--- src/rtl/dmem_ctrl_pkg.sv ---
// Shared constants, state encoding and command bundle for the
// two-master data-memory access controller.
package dmem_ctrl_pkg;

    localparam logic [2:0] F3_LB   = 3'b000;
    localparam logic [2:0] F3_LH   = 3'b001;
    localparam logic [2:0] F3_LW   = 3'b010;
    localparam logic [2:0] F3_LBU  = 3'b100;
    localparam logic [2:0] F3_LHU  = 3'b101;
    localparam logic [2:0] F3_SB   = 3'b000;
    localparam logic [2:0] F3_SH   = 3'b001;
    localparam logic [2:0] F3_SW   = 3'b010;
    localparam logic [2:0] F3_PARK = 3'b011;

    // Side-effect-free read codes used for every load cycle
    localparam logic [2:0] F3_RD_B = 3'b100;
    localparam logic [2:0] F3_RD_H = 3'b101;

    typedef enum logic [2:0] {
        IDLE,
        LD_LO,
        LD_HI,
        ST_B0,
        ST_B1,
        ST_W,
        RESP
    } state_t;

    typedef struct packed {
        logic        we;
        logic [31:0] addr;
        logic [31:0] wdata;
        logic [2:0]  func3;
    } cmd_t;

    function automatic logic [2:0] acc_size(input logic [1:0] sz);
        case (sz)
            2'b00:   acc_size = 3'd1;
            2'b01:   acc_size = 3'd2;
            default: acc_size = 3'd4;
        endcase
    endfunction

endpackage

--- src/rtl/dmem_ctrl_if.sv ---
// Request/response port between one master and the data-memory
// controller.
interface dmem_ctrl_if;

    logic        req;
    logic        we;
    logic [31:0] addr;
    logic [31:0] wdata;
    logic [2:0]  func3;
    logic        ack;
    logic        rvalid;
    logic [31:0] rdata;
    logic        err;

    modport master (
        output req, we, addr, wdata, func3,
        input  ack, rvalid, rdata, err
    );

    modport slave (
        input  req, we, addr, wdata, func3,
        output ack, rvalid, rdata, err
    );

endinterface

--- src/rtl/dmem_rr_arb.sv ---
// Two-way round-robin arbiter; rr_last holds the most recent winner.
module dmem_rr_arb (
    input  logic       clk,
    input  logic       rst,
    input  logic [1:0] req,
    input  logic       en,
    output logic [1:0] gnt
);

    logic rr_last;

    always_comb begin
        gnt = 2'b00;
        if (en) begin
            if (req == 2'b11) gnt = rr_last ? 2'b01 : 2'b10;
            else              gnt = req;
        end
    end

    always_ff @(posedge clk) begin
        if (rst)       rr_last <= 1'b1;
        else if (|gnt) rr_last <= gnt[1];
    end

endmodule

--- src/rtl/dmem_ctrl.sv ---
// Two-master data-memory controller: arbitrates, checks, and splits
// each request into the memory-safe access cycles.
module dmem_ctrl
    import dmem_ctrl_pkg::*;
#(
    parameter int unsigned MEM_BYTES = 1024,
    parameter logic [2:0]  PARK_F3   = F3_PARK
) (
    input  logic        clk,
    input  logic        rst,
    dmem_ctrl_if.slave  m0,
    dmem_ctrl_if.slave  m1,
    output logic [31:0] mem_addr,
    output logic [31:0] mem_write_data,
    output logic        mem_write,
    output logic        mem_read,
    output logic [2:0]  mem_func3,
    input  logic [31:0] mem_data_out
);

    state_t      state, state_nx;
    cmd_t        cmd_in, cmd_q;
    logic        owner_q, err_q;
    logic [31:0] rdata_q, ld_val;
    logic [1:0]  gnt;
    logic        grant, cmd_err, resp, rv0, rv1;
    logic        f3_ok, mis, oor;
    logic [32:0] end_addr;

    dmem_rr_arb u_arb (
        .clk (clk),
        .rst (rst),
        .req ({m1.req, m0.req}),
        .en  (state == IDLE && !rst),
        .gnt (gnt)
    );

    assign grant = |gnt;

    always_comb begin
        if (gnt[1]) begin
            cmd_in.we    = m1.we;
            cmd_in.addr  = m1.addr;
            cmd_in.wdata = m1.wdata;
            cmd_in.func3 = m1.func3;
        end else begin
            cmd_in.we    = m0.we;
            cmd_in.addr  = m0.addr;
            cmd_in.wdata = m0.wdata;
            cmd_in.func3 = m0.func3;
        end
    end

    // Range is checked in 33 bits so a wrapping address cannot pass
    always_comb begin
        if (cmd_in.we)
            f3_ok = cmd_in.func3 inside {F3_SB, F3_SH, F3_SW};
        else
            f3_ok = cmd_in.func3 inside {F3_LB, F3_LH, F3_LW, F3_LBU, F3_LHU};
        mis = (cmd_in.func3[1:0] == 2'b01 && cmd_in.addr[0]) ||
              (cmd_in.func3[1:0] == 2'b10 && cmd_in.addr[1:0] != 2'b00);
        end_addr = {1'b0, cmd_in.addr} + {30'b0, acc_size(cmd_in.func3[1:0])};
        oor = end_addr > 33'(MEM_BYTES);
        cmd_err = !f3_ok || mis || oor;
    end

    always_ff @(posedge clk) begin
        if (rst) state <= IDLE;
        else     state <= state_nx;
    end

    always_comb begin
        state_nx = state;
        unique case (state)
            IDLE: begin
                if (grant) begin
                    if (cmd_err)                      state_nx = RESP;
                    else if (!cmd_in.we)              state_nx = LD_LO;
                    else if (cmd_in.func3 == F3_SW)   state_nx = ST_W;
                    else                              state_nx = ST_B0;
                end
            end
            LD_LO:   state_nx = (cmd_q.func3 == F3_LW) ? LD_HI : RESP;
            ST_B0:   state_nx = (cmd_q.func3 == F3_SH) ? ST_B1 : RESP;
            LD_HI,
            ST_B1,
            ST_W:    state_nx = RESP;
            RESP:    state_nx = IDLE;
            default: state_nx = IDLE;
        endcase
    end

    // Halfword stores go out as two byte commits; code 001 is never used
    always_comb begin
        mem_addr       = cmd_q.addr;
        mem_write_data = cmd_q.wdata;
        mem_write      = 1'b0;
        mem_read       = 1'b0;
        mem_func3      = PARK_F3;
        unique case (state)
            LD_LO: begin
                mem_read  = 1'b1;
                mem_func3 = (cmd_q.func3[1:0] == 2'b00) ? F3_RD_B : F3_RD_H;
            end
            LD_HI: begin
                mem_read  = 1'b1;
                mem_func3 = F3_RD_H;
                mem_addr  = cmd_q.addr + 32'd2;
            end
            ST_B0: begin
                mem_write      = 1'b1;
                mem_func3      = F3_SB;
                mem_write_data = {24'b0, cmd_q.wdata[7:0]};
            end
            ST_B1: begin
                mem_write      = 1'b1;
                mem_func3      = F3_SB;
                mem_addr       = cmd_q.addr + 32'd1;
                mem_write_data = {24'b0, cmd_q.wdata[15:8]};
            end
            ST_W: begin
                mem_write = 1'b1;
                mem_func3 = F3_SW;
            end
            default: ;
        endcase
        if (rst) begin
            mem_write = 1'b0;
            mem_read  = 1'b0;
            mem_func3 = PARK_F3;
        end
    end

    always_comb begin
        resp      = (state == RESP) && !rst;
        rv0       = resp && !owner_q;
        rv1       = resp && owner_q;
        m0.ack    = gnt[0];
        m1.ack    = gnt[1];
        m0.rvalid = rv0;
        m1.rvalid = rv1;
        m0.rdata  = rv0 ? rdata_q : 32'h0;
        m1.rdata  = rv1 ? rdata_q : 32'h0;
        m0.err    = rv0 && err_q;
        m1.err    = rv1 && err_q;
    end

    // For LW the upper half taken here is replaced in LD_HI
    always_comb begin
        unique case (cmd_q.func3)
            F3_LB:   ld_val = {{24{mem_data_out[7]}}, mem_data_out[7:0]};
            F3_LBU:  ld_val = {24'b0, mem_data_out[7:0]};
            F3_LH:   ld_val = {{16{mem_data_out[15]}}, mem_data_out[15:0]};
            F3_LHU:  ld_val = {16'b0, mem_data_out[15:0]};
            default: ld_val = mem_data_out;
        endcase
    end

    always_ff @(posedge clk) begin
        if (rst) begin
            cmd_q   <= '0;
            owner_q <= 1'b0;
            err_q   <= 1'b0;
            rdata_q <= 32'h0;
        end else if (grant) begin
            cmd_q   <= cmd_in;
            owner_q <= gnt[1];
            err_q   <= cmd_err;
            rdata_q <= 32'h0;
        end else if (state == LD_LO) begin
            rdata_q <= ld_val;
        end else if (state == LD_HI) begin
            rdata_q[31:16] <= mem_data_out[15:0];
        end
    end

endmodule

--- src/flat_wrapper.sv ---
// flat-port wrapper written by rule: the top's interface ports become plain ports
module dmem_ctrl_flat import dmem_ctrl_pkg::*;
#(
    parameter int unsigned MEM_BYTES = 1024,
    parameter logic [2:0]  PARK_F3   = F3_PARK
)
  (clk, rst, mem_addr, mem_write_data, mem_write, mem_read, mem_func3, mem_data_out, m0_req, m0_we, m0_addr, m0_wdata, m0_func3, m0_ack, m0_rvalid, m0_rdata, m0_err, m1_req, m1_we, m1_addr, m1_wdata, m1_func3, m1_ack, m1_rvalid, m1_rdata, m1_err);
  dmem_ctrl_if m0_i ();
  dmem_ctrl_if m1_i ();
  input  logic clk;
  input  logic rst;
  output logic [31:0] mem_addr;
  output logic [31:0] mem_write_data;
  output logic mem_write;
  output logic mem_read;
  output logic [2:0] mem_func3;
  input  logic [31:0] mem_data_out;
  input wire logic [$bits(m0_i.req)-1:0] m0_req;
  input wire logic [$bits(m0_i.we)-1:0] m0_we;
  input wire logic [$bits(m0_i.addr)-1:0] m0_addr;
  input wire logic [$bits(m0_i.wdata)-1:0] m0_wdata;
  input wire logic [$bits(m0_i.func3)-1:0] m0_func3;
  output wire logic [$bits(m0_i.ack)-1:0] m0_ack;
  output wire logic [$bits(m0_i.rvalid)-1:0] m0_rvalid;
  output wire logic [$bits(m0_i.rdata)-1:0] m0_rdata;
  output wire logic [$bits(m0_i.err)-1:0] m0_err;
  input wire logic [$bits(m1_i.req)-1:0] m1_req;
  input wire logic [$bits(m1_i.we)-1:0] m1_we;
  input wire logic [$bits(m1_i.addr)-1:0] m1_addr;
  input wire logic [$bits(m1_i.wdata)-1:0] m1_wdata;
  input wire logic [$bits(m1_i.func3)-1:0] m1_func3;
  output wire logic [$bits(m1_i.ack)-1:0] m1_ack;
  output wire logic [$bits(m1_i.rvalid)-1:0] m1_rvalid;
  output wire logic [$bits(m1_i.rdata)-1:0] m1_rdata;
  output wire logic [$bits(m1_i.err)-1:0] m1_err;
  assign m0_i.req = m0_req;
  assign m0_i.we = m0_we;
  assign m0_i.addr = m0_addr;
  assign m0_i.wdata = m0_wdata;
  assign m0_i.func3 = m0_func3;
  assign m0_ack = m0_i.ack;
  assign m0_rvalid = m0_i.rvalid;
  assign m0_rdata = m0_i.rdata;
  assign m0_err = m0_i.err;
  assign m1_i.req = m1_req;
  assign m1_i.we = m1_we;
  assign m1_i.addr = m1_addr;
  assign m1_i.wdata = m1_wdata;
  assign m1_i.func3 = m1_func3;
  assign m1_ack = m1_i.ack;
  assign m1_rvalid = m1_i.rvalid;
  assign m1_rdata = m1_i.rdata;
  assign m1_err = m1_i.err;
  dmem_ctrl #(.MEM_BYTES(MEM_BYTES), .PARK_F3(PARK_F3)) u_core (.clk(clk), .rst(rst), .m0(m0_i), .m1(m1_i), .mem_addr(mem_addr), .mem_write_data(mem_write_data), .mem_write(mem_write), .mem_read(mem_read), .mem_func3(mem_func3), .mem_data_out(mem_data_out));
endmodule
--- config.mk ---
export PLATFORM = asap7
export DESIGN_NAME = dmem_ctrl_flat
export DESIGN_NICKNAME = d
export VERILOG_FILES = /design/src/rtl/dmem_ctrl_pkg.sv /design/src/rtl/dmem_ctrl_if.sv /design/src/rtl/dmem_rr_arb.sv /design/src/rtl/dmem_ctrl.sv /design/src/flat_wrapper.sv
export SDC_FILE = /design/constraint.sdc
export NUM_CORES = 1
export LEC_CHECK = 0
export ABC_AREA = 1
export BUFFER_PORTS_ARGS = -buffer_cell BUFx2_ASAP7_75t_R
export CORE_ASPECT_RATIO = 0.9
export CORE_MARGIN = 2
export CORE_UTILIZATION = 53
export CORNER = BC
export CTS_BUF_LIST = BUFx16f_ASAP7_75t_R
export DETAILED_ROUTE_END_ITERATION = 10
export HOLD_SLACK_MARGIN = 15.0
export PLACE_DENSITY = 0.88
export SYNTH_ARGS = -nofsm -noshare
export SYNTH_HDL_FRONTEND = slang
export SYNTH_SLANG_ARGS = --single-unit
export TNS_END_PERCENT = 20
--- constraint.sdc ---
# times in ps, capacitances in fF
create_clock -name clk -period 395 [get_ports clk]
set_input_delay 19.75 -clock clk [delete_from_list [all_inputs] [get_ports clk]]
set_output_delay 19.75 -clock clk [all_outputs]
set_load 2 [all_outputs]
==> flow_metrics.env, run 1 <==
export IMPL_layout_cells_non_filler=1635
export IMPL_utilization_pct=69.81
export IMPL_cts_num_sinks=105
export IMPL_r2r_cells=18
export IMPL_failed_checks="negative setup slack"
export IMPL_relSlewSlack_pct=54.63
export IMPL_ys_seq_area_share_pct=24.55
export IMPL_worstSkewPairLatency_ps=39
export IMPL_avgSynthCellArea_um2=0.1117
export IMPL_start_util_pct=54.15
export IMPL_grt_pass1_wl_mm=5.530
export IMPL_ys_flop_type="DFFHQNx1"
export IMPL_finalHoldViolations=0
export IMPL_fin_setup_tns_ps=-2.342
export IMPL_arrival_ps=376
export IMPL_slowest_stage="DFFHQNx2"
export IMPL_ys_warn_count=1
export IMPL_vias=11330
export IMPL_drv_slew=0
export IMPL_cts_buffers=9
export IMPL_status="complete, but fails checks"
export IMPL_async_flop_share_pct=0
export IMPL_synth_cells=1116
export IMPL_rows=53
export IMPL_p_leak_uw=0.09983
export IMPL_setup_slack_ps=-1.189
export IMPL_dp_cells=1497
export IMPL_critical_path_cell_count=13
export IMPL_power_density_nw_per_um2=13230
export IMPL_first_global_vias=10340
export IMPL_drtIter0Drc=231
export IMPL_place_ws_ps=0.2997
export IMPL_cts_path_max_buffers=2
export IMPL_worstHoldPathCells=4
export IMPL_crit_buf_inv=2
export IMPL_syn_to_final_growth_pct=28.91
export IMPL_gp_congestion=0.6077
export IMPL_worstSetupStartpointType="flip-flop"
export IMPL_core_area_um2=230.3
export IMPL_ys_seq_elements=105
export IMPL_n_antenna_cell=0
export IMPL_path_clk_slew_ps=11
export IMPL_fin_crit_sh_pct=100.3
export IMPL_wl_per_cell_um=2.262
export IMPL_final_setup_viol_count=2
export IMPL_htreeDepth=3
export IMPL_slowest_delay_ps=54
export IMPL_firstDrtPassIters=4
export IMPL_cp_data_required_time_ps=375
export IMPL_fmax_ghz=2.524
export IMPL_grt_ovfl_total=0
export IMPL_worstMarginPinSlew_ps=145.2
export IMPL_end_kind="primary output"
export IMPL_synth_area_um2=124.7
export IMPL_p_total_uw=2127
export IMPL_viasPerCell=6.930
export IMPL_grt_max_degree=38
export IMPL_ios=311
export IMPL_die_y_um=18.55
export IMPL_fin_crit_ps=396.2
export IMPL_hp_class="in -> reg"
export IMPL_die_w_um=20.17
export IMPL_skew_ps=3.969
export IMPL_cp_top_family="simple AND/OR/NAND/NOR gates"
export IMPL_final_antenna_net_count=0
export IMPL_port_buffers=310
export IMPL_drc=0
export IMPL_routed_wl_mm=3.698
export IMPL_cts_tree="done"
export IMPL_fin_nets=1697
export IMPL_drive_gt1_share_pct=42.64
export IMPL_max_vdd_ir_drop_uv=7580
export IMPL_drv_cap=0
export IMPL_cts_setup_buffers=0
export IMPL_crit_path_max_fanout=6
export IMPL_synth_distinct_cells=41
export IMPL_syn_num_nets=1288
export IMPL_worst_setup_path_type="reg -> out"
export IMPL_dieArea_um2=374.1
export IMPL_grt_usage_pct=11.37
export IMPL_worstPathCellList="INVx1, AND3x1, AO21x1, NAND2x1, NOR2x1, AND3x2, AND4x1, AND3x2, NAND2x1, NOR2x1, AO21x1, AND2x2, BUFx2"
export IMPL_cts_root_buf="BUFx16f"
export IMPL_dp_hpwl_mm=2.901
export IMPL_rsz0062_at_grt="yes"
cell usage in the layout (no fill, tap or decap), drive strengths merged:
master and n:
BUF 466, INV 199, NOR2 147, NAND2 127, DFFHQN 105, AO21 104, AND2 55, OA21 42
XOR2 39, AOI21 38, NAND3 34, OAI21 30, AND3 30, AO22 20, AO32 18, NOR3 14
AO221 13, AND4 12, OA211 9, AND5 6, OAI22 4, OR2 4, OR4 4, XNOR2 3
AOI22 1, OR5 1, AO211 1, OR3 1, AOI211 1, CKINVDC 1
cells by family (layout without fill, tap and decap cells):
family                 count (synthesis)  after routing  share of synthesized area [%]
AO/OA/AOI/OAI                        281            281                          24.16
flip-flops                           105            105                          24.55
XOR/XNOR                              42             42                          5.460
buffers and inverters                253            666                          10.85
AND/OR/NAND/NOR                      435            435                          34.98
cell type report:
type	instances	area, µm²
clock buffer	10	3.208
fill	1108	69.52
multi-input combinational	758	80.64
sequential	105	30.63
clock inverter	5	0.7727
timing repair buffer	456	33.75
tap	106	3.091
inverter	195	8.661
per-layer routing:
layer	global-route usage [%]	up-vias	wire length [µm]
M1	-	4416	-
M2	23.80	5790	1241
M3	23.08	918	1728
M4	4.661	206	508
M5	3.819	0	219
M6	0	0	0
M7	0	-	0
state kept, by name, indices dropped and copies added (netlist names):
| signal | flops |
|---|---|
| u_core.err_q | 1 |
| u_core.u_arb.rr_last | 1 |
| u_core.rdata_q | 32 |
| u_core.state | 3 |
| u_core.owner_q | 1 |
| u_core.cmd_q | 67 |
path summary, 6_finish.rpt:
path,start,to,slack (ps)
worst min-delay path,m0_addr[1],u_core.cmd_q[36]$_SDFFE_PP0P_,17
worst max-delay path,u_core.state[1]$_SDFFE_PP0P_,mem_addr[18],-1
worst min register to register,u_core.cmd_q[40]$_SDFFE_PP0P_,u_core.cmd_q[40]$_SDFFE_PP0P_,42
worst max register to register,u_core.state[1]$_SDFFE_PP0P_,u_core.err_q$_SDFFE_PP0P_,7
worst register-to-register path, stage delays in order, from the launching register on:
cell and delay, ps:
DFFHQNx2 54, NAND2x2 19, NOR2x2 16, NAND2x2 24, BUFx3 27, OAI21x1 16
NAND2x1 19, NOR2x1 22, NAND2x2 24, NOR3x1 22, NAND3x1 26, NOR2x1 14
XOR2x2 26, NOR2x1 9, NAND2x1 10, NOR3x1 13, NAND2x2 18, NOR2x2 13
NOR2x2 9
timing repair:
action / CTS / global route
hold buffers: 123 / 0
gates cloned: 0 / 0
pin swaps: 0 / 1
endpoints found under the hold margin: 87 / 0
gates resized for setup: 3 / 2
setup endpoints to repair: 7 / 28
synth_stat cells, drive strengths merged, types with 20 or more instances:
| cell type | number | area share (%) |
|---|---|---|
| INV | 195 | 6.9 |
| NAND2 | 127 | 9.5 |
| NOR2 | 147 | 11 |
| OAI21 | 30 | 2.8 |
| AOI21 | 38 | 3.6 |
| AND3 | 30 | 2.1 |
| XOR2 | 39 | 5.1 |
| NAND3 | 34 | 4.5 |
| OA21 | 42 | 3.4 |
| DFFHQN | 105 | 25 |
| AND2 | 55 | 3.9 |
| AO22 | 20 | 2.1 |
| AO21 | 104 | 7.3 |
| BUF | 58 | 3.9 |
per-stage QoR:
stage / instance area (µm²) / hold WS (ps)
floorplan: 124.7 / 34.28
global placement: 147.7 / 41.29
detailed placement: 147.7 / 41.94
CTS: 160.7 / 15.00
global route: 160.8 / 15.92
finish: 160.8 / 17.08
power by group:
| part | internal (µW) | total (µW) | switching (µW) | leakage (µW) |
|---|---|---|---|---|
| clock network | 241 | 417 | 176 | 0.00372 |
| logic | 465 | 1060 | 591 | 0.0790 |
| registers | 581 | 653 | 71.8 | 0.0171 |
| total | 1290 | 2130 | 839 | 0.0998 |
Power figures use the tool's default switching activity.
==> run 2: changes to the inputs <==
Settings changed: BUFFER_PORTS_ARGS -buffer_cell BUFx2_ASAP7_75t_R to default, CORE_UTILIZATION 53 to 60, DONT_BUFFER_PORTS from default to 1, PLACE_DENSITY 0.88 to 0.83.
==> flow_metrics.env, run 2 (synthesized netlist as in run 1, its figures left out) <==
export IMPL_relSlewSlack_pct=48.96
export IMPL_drv_cap=0
export IMPL_fin_crit_ps=389.1
export IMPL_top_regs="u_core.cmd_q x67, u_core.rdata_q x32, u_core.state x3"
export IMPL_grt_ovfl_total=0
export IMPL_fillers=848
export IMPL_drive_gt1_share_pct=36.62
export IMPL_ios=311
export IMPL_final_setup_viol_count=0
export IMPL_r2r_start="u_core.u_arb.rr_last$_SDFFE_PP1P_"
export IMPL_die_w_um=19.20
export IMPL_n_antenna_cell=0
export IMPL_status="finished clean"
export IMPL_cts_tree="done"
export IMPL_drv_slew=0
export IMPL_place_ws_ps=1.860
export IMPL_cp_data_required_time_ps=425
export IMPL_fin_crit_sh_pct=98.51
export IMPL_dp_hpwl_mm=2.695
export IMPL_multiInputGateArea_um2=80.76
export IMPL_grt_pass1_wl_mm=5.449
export IMPL_crit_path_max_fanout=25
export IMPL_utilization_pct=73.86
export IMPL_worstMarginPinSlew_ps=163.3
export IMPL_worstPathCellList="INVx1, AOI21x1, BUFx6f, NAND2x2, BUFx6f, NAND2x1, OAI21x1, AND2x2, INVx1, NOR2x1, NAND3x1, INVx1, AOI21x1, NOR2x1, NAND2x1, NOR2x1, NAND2x1, NOR2x1, NAND2x2, NOR2x2, NOR2x2"
export IMPL_worst_setup_path_type="reg -> reg"
export IMPL_cp_top_family="simple AND/OR/NAND/NOR gates"
export IMPL_r2r_end="u_core.err_q$_SDFFE_PP0P_"
export IMPL_setup_slack_ps=5.896
export IMPL_final_antenna_net_count=0
export IMPL_seq_area_um2=30.63
export IMPL_port_buffers=0
export IMPL_skew_ps=2.607
export IMPL_wl_per_cell_um=2.558
export IMPL_htreeDepth=3
export IMPL_busiest_layer="M2"
export IMPL_hp_class="in -> reg"
export IMPL_gp_congestion=0.5988
export IMPL_hold_end="u_core.cmd_q[42]$_SDFFE_PP0P_"
export IMPL_cts_buffers=9
export IMPL_firstDrtPassIters=4
export IMPL_start_util_pct=61.09
export IMPL_largest_register_ffs=67
export IMPL_drc=0
export IMPL_power_density_nw_per_um2=13890
export IMPL_drtIter0Drc=252
export IMPL_crit_buf_inv=5
export IMPL_arrival_ps=419
export IMPL_fin_setup_tns_ps=0
export IMPL_final_cell_mix="BUFx2, INVx1, NOR2x1"
export IMPL_holdCritStartpoint="m1_addr[7]"
export IMPL_viasPerCell=7.492
export IMPL_syn_to_final_growth_pct=20.90
export IMPL_r2r_cells=21
export IMPL_slowest_delay_ps=35
export IMPL_slowest_stage="DFFHQNx1"
export IMPL_fmax_ghz=2.570
export IMPL_dp_cells=1187
export IMPL_dieArea_um2=339.3
export IMPL_first_global_vias=9954
export IMPL_cts_root_buf="BUFx16f"
export IMPL_vias=11160
export IMPL_place_area_um2=125.5
export IMPL_max_vdd_ir_drop_uv=5875
export IMPL_finalHoldViolations=0
export IMPL_core_area_um2=204.1
export IMPL_use_m4_pct=5.811
export IMPL_use_m2_pct=25.30
export IMPL_worstHoldPathCells=3
export IMPL_regToRegSetupSlack_ps=6
export IMPL_cts_path_max_buffers=2
export IMPL_rows=50
export IMPL_grt_max_degree=65
export IMPL_layout_cells_non_filler=1490
export IMPL_fin_nets=1557
export IMPL_p_leak_uw=0.09364
export IMPL_worstSetupStartpointType="flip-flop"
export IMPL_top_register="u_core.cmd_q"
export IMPL_die_y_um=17.68
export IMPL_final_common_cell="BUFx2"
export IMPL_worstSkewPairLatency_ps=38
export IMPL_crit_top_cell="NOR2x1"
export IMPL_grt_usage_pct=12.42
export IMPL_grt_util_m3_pct=24.94
export IMPL_end_kind="flip-flop"
export IMPL_cts_num_sinks=105
export IMPL_path_clk_slew_ps=11
export IMPL_routed_wl_mm=3.812
export IMPL_finish_instance_area_um2=150.8
run 2: cell count changes in the layout (fill, tap and decap cells not counted), sizes merged:
cell	previous run	this run
CKINVDC	1	2
INV	199	200
BUF	466	324
OAI21	30	31
run 2: worst max path at each step:
| stage | from | to | slack [ps] | depth (start not counted) |
|---|---|---|---|---|
| after floorplan | u_core.state[1]$_SDFFE_PP0P_ | u_core.err_q$_SDFFE_PP0P_ | 35 | 17 |
| after global placement | u_core.state[1]$_SDFFE_PP0P_ | u_core.err_q$_SDFFE_PP0P_ | 9 | 18 |
| after detailed placement | u_core.state[1]$_SDFFE_PP0P_ | u_core.err_q$_SDFFE_PP0P_ | 2 | 18 |
| after CTS | u_core.state[1]$_SDFFE_PP0P_ | mem_addr[31] | 3 | 10 |
| after global routing | u_core.u_arb.rr_last$_SDFFE_PP1P_ | u_core.err_q$_SDFFE_PP0P_ | -4 | 21 |
| final | u_core.u_arb.rr_last$_SDFFE_PP1P_ | u_core.err_q$_SDFFE_PP0P_ | 6 | 21 |
run 2: final cells by class:
type,instances,area share [%]
Tap cell,100,1.934
Clock inverter,7,0.7833
Sequential cell,105,20.32
Inverter,195,5.725
Multi-Input combinational cell,759,53.56
Timing Repair Buffer,315,15.76
Clock buffer,9,1.915
run 2: per-stage QoR:
step | power, µW | hold slack [ps]
2_1_floorplan | 1439 | 34.28
3_3_place_gp | 1520 | 27.01
4_1_cts | 2058 | 1.197
3_5_place_dp | 1527 | 26.65
6_report | 2094 | 15.44
5_1_grt | 2149 | 14.89
run 2: worst min-delay path: cells and delay by family:
| family | cells | cell delay, ps |
|---|---|---|
| AO/OA/AOI/OAI | 1 | 20 |
| AND/OR/NAND/NOR | 2 | 25 |
run 2: power breakdown:
part,switching [µW],internal [µW],leakage (µW)
registers,74.1,581,0.0171
logic,590,441,0.0730
clock network,185,223,0.00355
total,849,1240,0.0936
run 2: repair_timing:
action | CTS | global route
setup buffers | 0 | 6
pin swaps | 0 | 2
cloned | 0 | 1
endpoints found under the setup margin | 1 | 7
gates resized for setup | 1 | 4
hold endpoints to repair | 103 | 29
hold buffers | 243 | 37
run 2: per-layer routing:
layer  wire length (µm)  vias up
M7                    4        -
M6                    0        2
M5                  216        2
M4                  605      213
M3                 1816     1070
M2                 1168     5737
M1                    -     4139
==> run 3: changes to the inputs <==
Settings changed: CTS_BUF_LIST BUFx16f_ASAP7_75t_R to default, GPL_ROUTABILITY_DRIVEN from default to 1.
==> flow_metrics.env, run 3 (synthesized netlist as in run 1, its figures left out) <==
export IMPL_status="complete, but fails checks"
export IMPL_failed_checks="negative setup slack"
export IMPL_p_leak_uw=0.1010
export IMPL_firstDrtPassIters=7
export IMPL_fmax_ghz=2.531
export IMPL_syn_to_final_growth_pct=29.15
export IMPL_worstMarginPinSlew_ps=162.6
export IMPL_drv_cap=0
export IMPL_power_density_nw_per_um2=12580
export IMPL_rows=50
export IMPL_cp_data_required_time_ps=442
export IMPL_top_register="u_core.cmd_q"
export IMPL_dieArea_um2=339.3
export IMPL_cts_buffers=9
export IMPL_wl_per_cell_um=2.643
export IMPL_core_area_um2=204.1
export IMPL_largest_register_ffs=67
export IMPL_fillers=729
export IMPL_finalHoldViolations=0
export IMPL_routed_wl_mm=4.367
export IMPL_grt_pass1_wl_mm=5.449
export IMPL_grt_usage_pct=12.45
export IMPL_final_cell_mix="BUFx2, INVx1, NOR2x1"
export IMPL_drc=0
export IMPL_die_w_um=19.20
export IMPL_max_vdd_ir_drop_uv=5090
export IMPL_drv_slew=0
export IMPL_cts_tree="done"
export IMPL_utilization_pct=78.90
export IMPL_worst_setup_path_type="reg -> reg"
export IMPL_n_antenna_cell=0
export IMPL_final_antenna_net_count=0
export IMPL_grt_max_degree=65
export IMPL_worstSkewPairLatency_ps=52
export IMPL_cts_num_sinks=105
export IMPL_drive_gt1_share_pct=43.43
export IMPL_die_y_um=17.68
export IMPL_final_common_cell="BUFx2"
export IMPL_crit_path_max_fanout=9
export IMPL_path_clk_slew_ps=25
export IMPL_place_area_um2=125.5
export IMPL_top_regs="u_core.cmd_q x67, u_core.rdata_q x32, u_core.state x3"
export IMPL_final_setup_viol_count=1
export IMPL_setup_slack_ps=-0.1208
export IMPL_grt_ovfl_total=0
export IMPL_port_buffers=0
export IMPL_hp_class="in -> reg"
export IMPL_cts_path_max_buffers=2
export IMPL_ios=311
export IMPL_start_util_pct=61.09
export IMPL_vias=12380
export IMPL_skew_ps=3.585
export IMPL_relSlewSlack_pct=49.19
export IMPL_end_kind="flip-flop"
export IMPL_cts_root_buf="BUFx4"
export IMPL_first_global_vias=10010
export IMPL_arrival_ps=442
export IMPL_worstSetupStartpointType="flip-flop"
export IMPL_htreeDepth=3
export IMPL_drtIter0Drc=355
export IMPL_finish_instance_area_um2=161.1
export IMPL_fin_crit_ps=395.1
export IMPL_fin_crit_sh_pct=100.0
export IMPL_fin_setup_tns_ps=-0.1208
export IMPL_viasPerCell=7.496
export IMPL_dp_hpwl_mm=2.695
export IMPL_fin_nets=1719
export IMPL_gp_congestion=0.5988
run 3: final cells by class:
cell class	count	area [µm²]	share of cell area, %
clock inverter	6	1.137	0.7061
tap	100	2.916	1.811
sequential	105	30.66	19.04
multi-input combinational	759	80.86	50.21
inverter	195	8.631	5.359
clock buffer	10	0.9914	0.6156
timing repair buffer	477	35.85	22.26
run 3: per-layer routing:
layer | routed length, µm | global-route usage [%] | vias up
M6 | 5 | 0 | 0
M3 | 2188 | 25.27 | 1324
M4 | 662 | 5.684 | 281
M7 | 0 | 0 | -
M1 | - | - | 4463
M2 | 1247 | 25.72 | 6305
M5 | 264 | 3.905 | 10
run 3: power breakdown:
part	leakage [µW]	internal (µW)	switching [µW]	total [µW]
clock	0.00133	74.4	163	238
sequential	0.0171	577	73.2	650
combinational	0.0825	507	631	1140
total	0.101	1160	868	2030
run 3: path summary, 6_finish.rpt:
| path | start | to | slack (ps) | cells after the start |
|---|---|---|---|---|
| setup / recovery | u_core.state[1]$_SDFFE_PP0P_ | u_core.err_q$_SDFFE_PP0P_ | -0.1 | 19 |
| hold / removal | mem_data_out[4] | u_core.rdata_q[4]$_SDFFE_PP0P_ | 16 | 5 |
| setup reg to reg | u_core.state[1]$_SDFFE_PP0P_ | u_core.err_q$_SDFFE_PP0P_ | -0.1 | 19 |
| hold reg to reg | u_core.cmd_q[63]$_SDFFE_PP0P_ | u_core.cmd_q[63]$_SDFFE_PP0P_ | 42 | 1 |
run 3: critical path, stage by stage, from the launching register on:
cell and delay, ps:
DFFHQNx2 49, BUFx6f 18, NAND2x2 12, NOR2x2 15, NAND2x2 23, BUFx6f 22, OAI21x1 12, NAND2x1 24
NOR2x1 22, NAND2x1 21, NOR3x1 20, NAND3x1 27, NOR2x1 15, XOR2x2 27, NOR2x1 10, NAND2x1 11
NOR3x1 13, NAND2x2 17, NOR2x2 12, NOR2x2 8
run 3: stage by stage:
stage / power, µW / cells / hold WS (ps) / setup WS, ps
floorplan: 1439 / 1116 / 34.28 / 34.90
global placement: 1520 / 1187 / 27.01 / 8.780
detailed placement: 1527 / 1187 / 26.65 / 1.860
CTS: 1894 / 1449 / -16.93 / 1.438
global route: 2072 / 1652 / 14.18 / -8.124
finish: 2027 / 1652 / 16.05 / -0.1208
run 3: timing repair:
action | in CTS | in global routing
setup endpoints to repair | 7 | 11
hold endpoints to repair | 105 | 81
gates resized for setup | 2 | 8
setup buffers | 2 | 11
pin swaps | 0 | 8
hold buffers | 244 | 191
gates cloned | 0 | 1
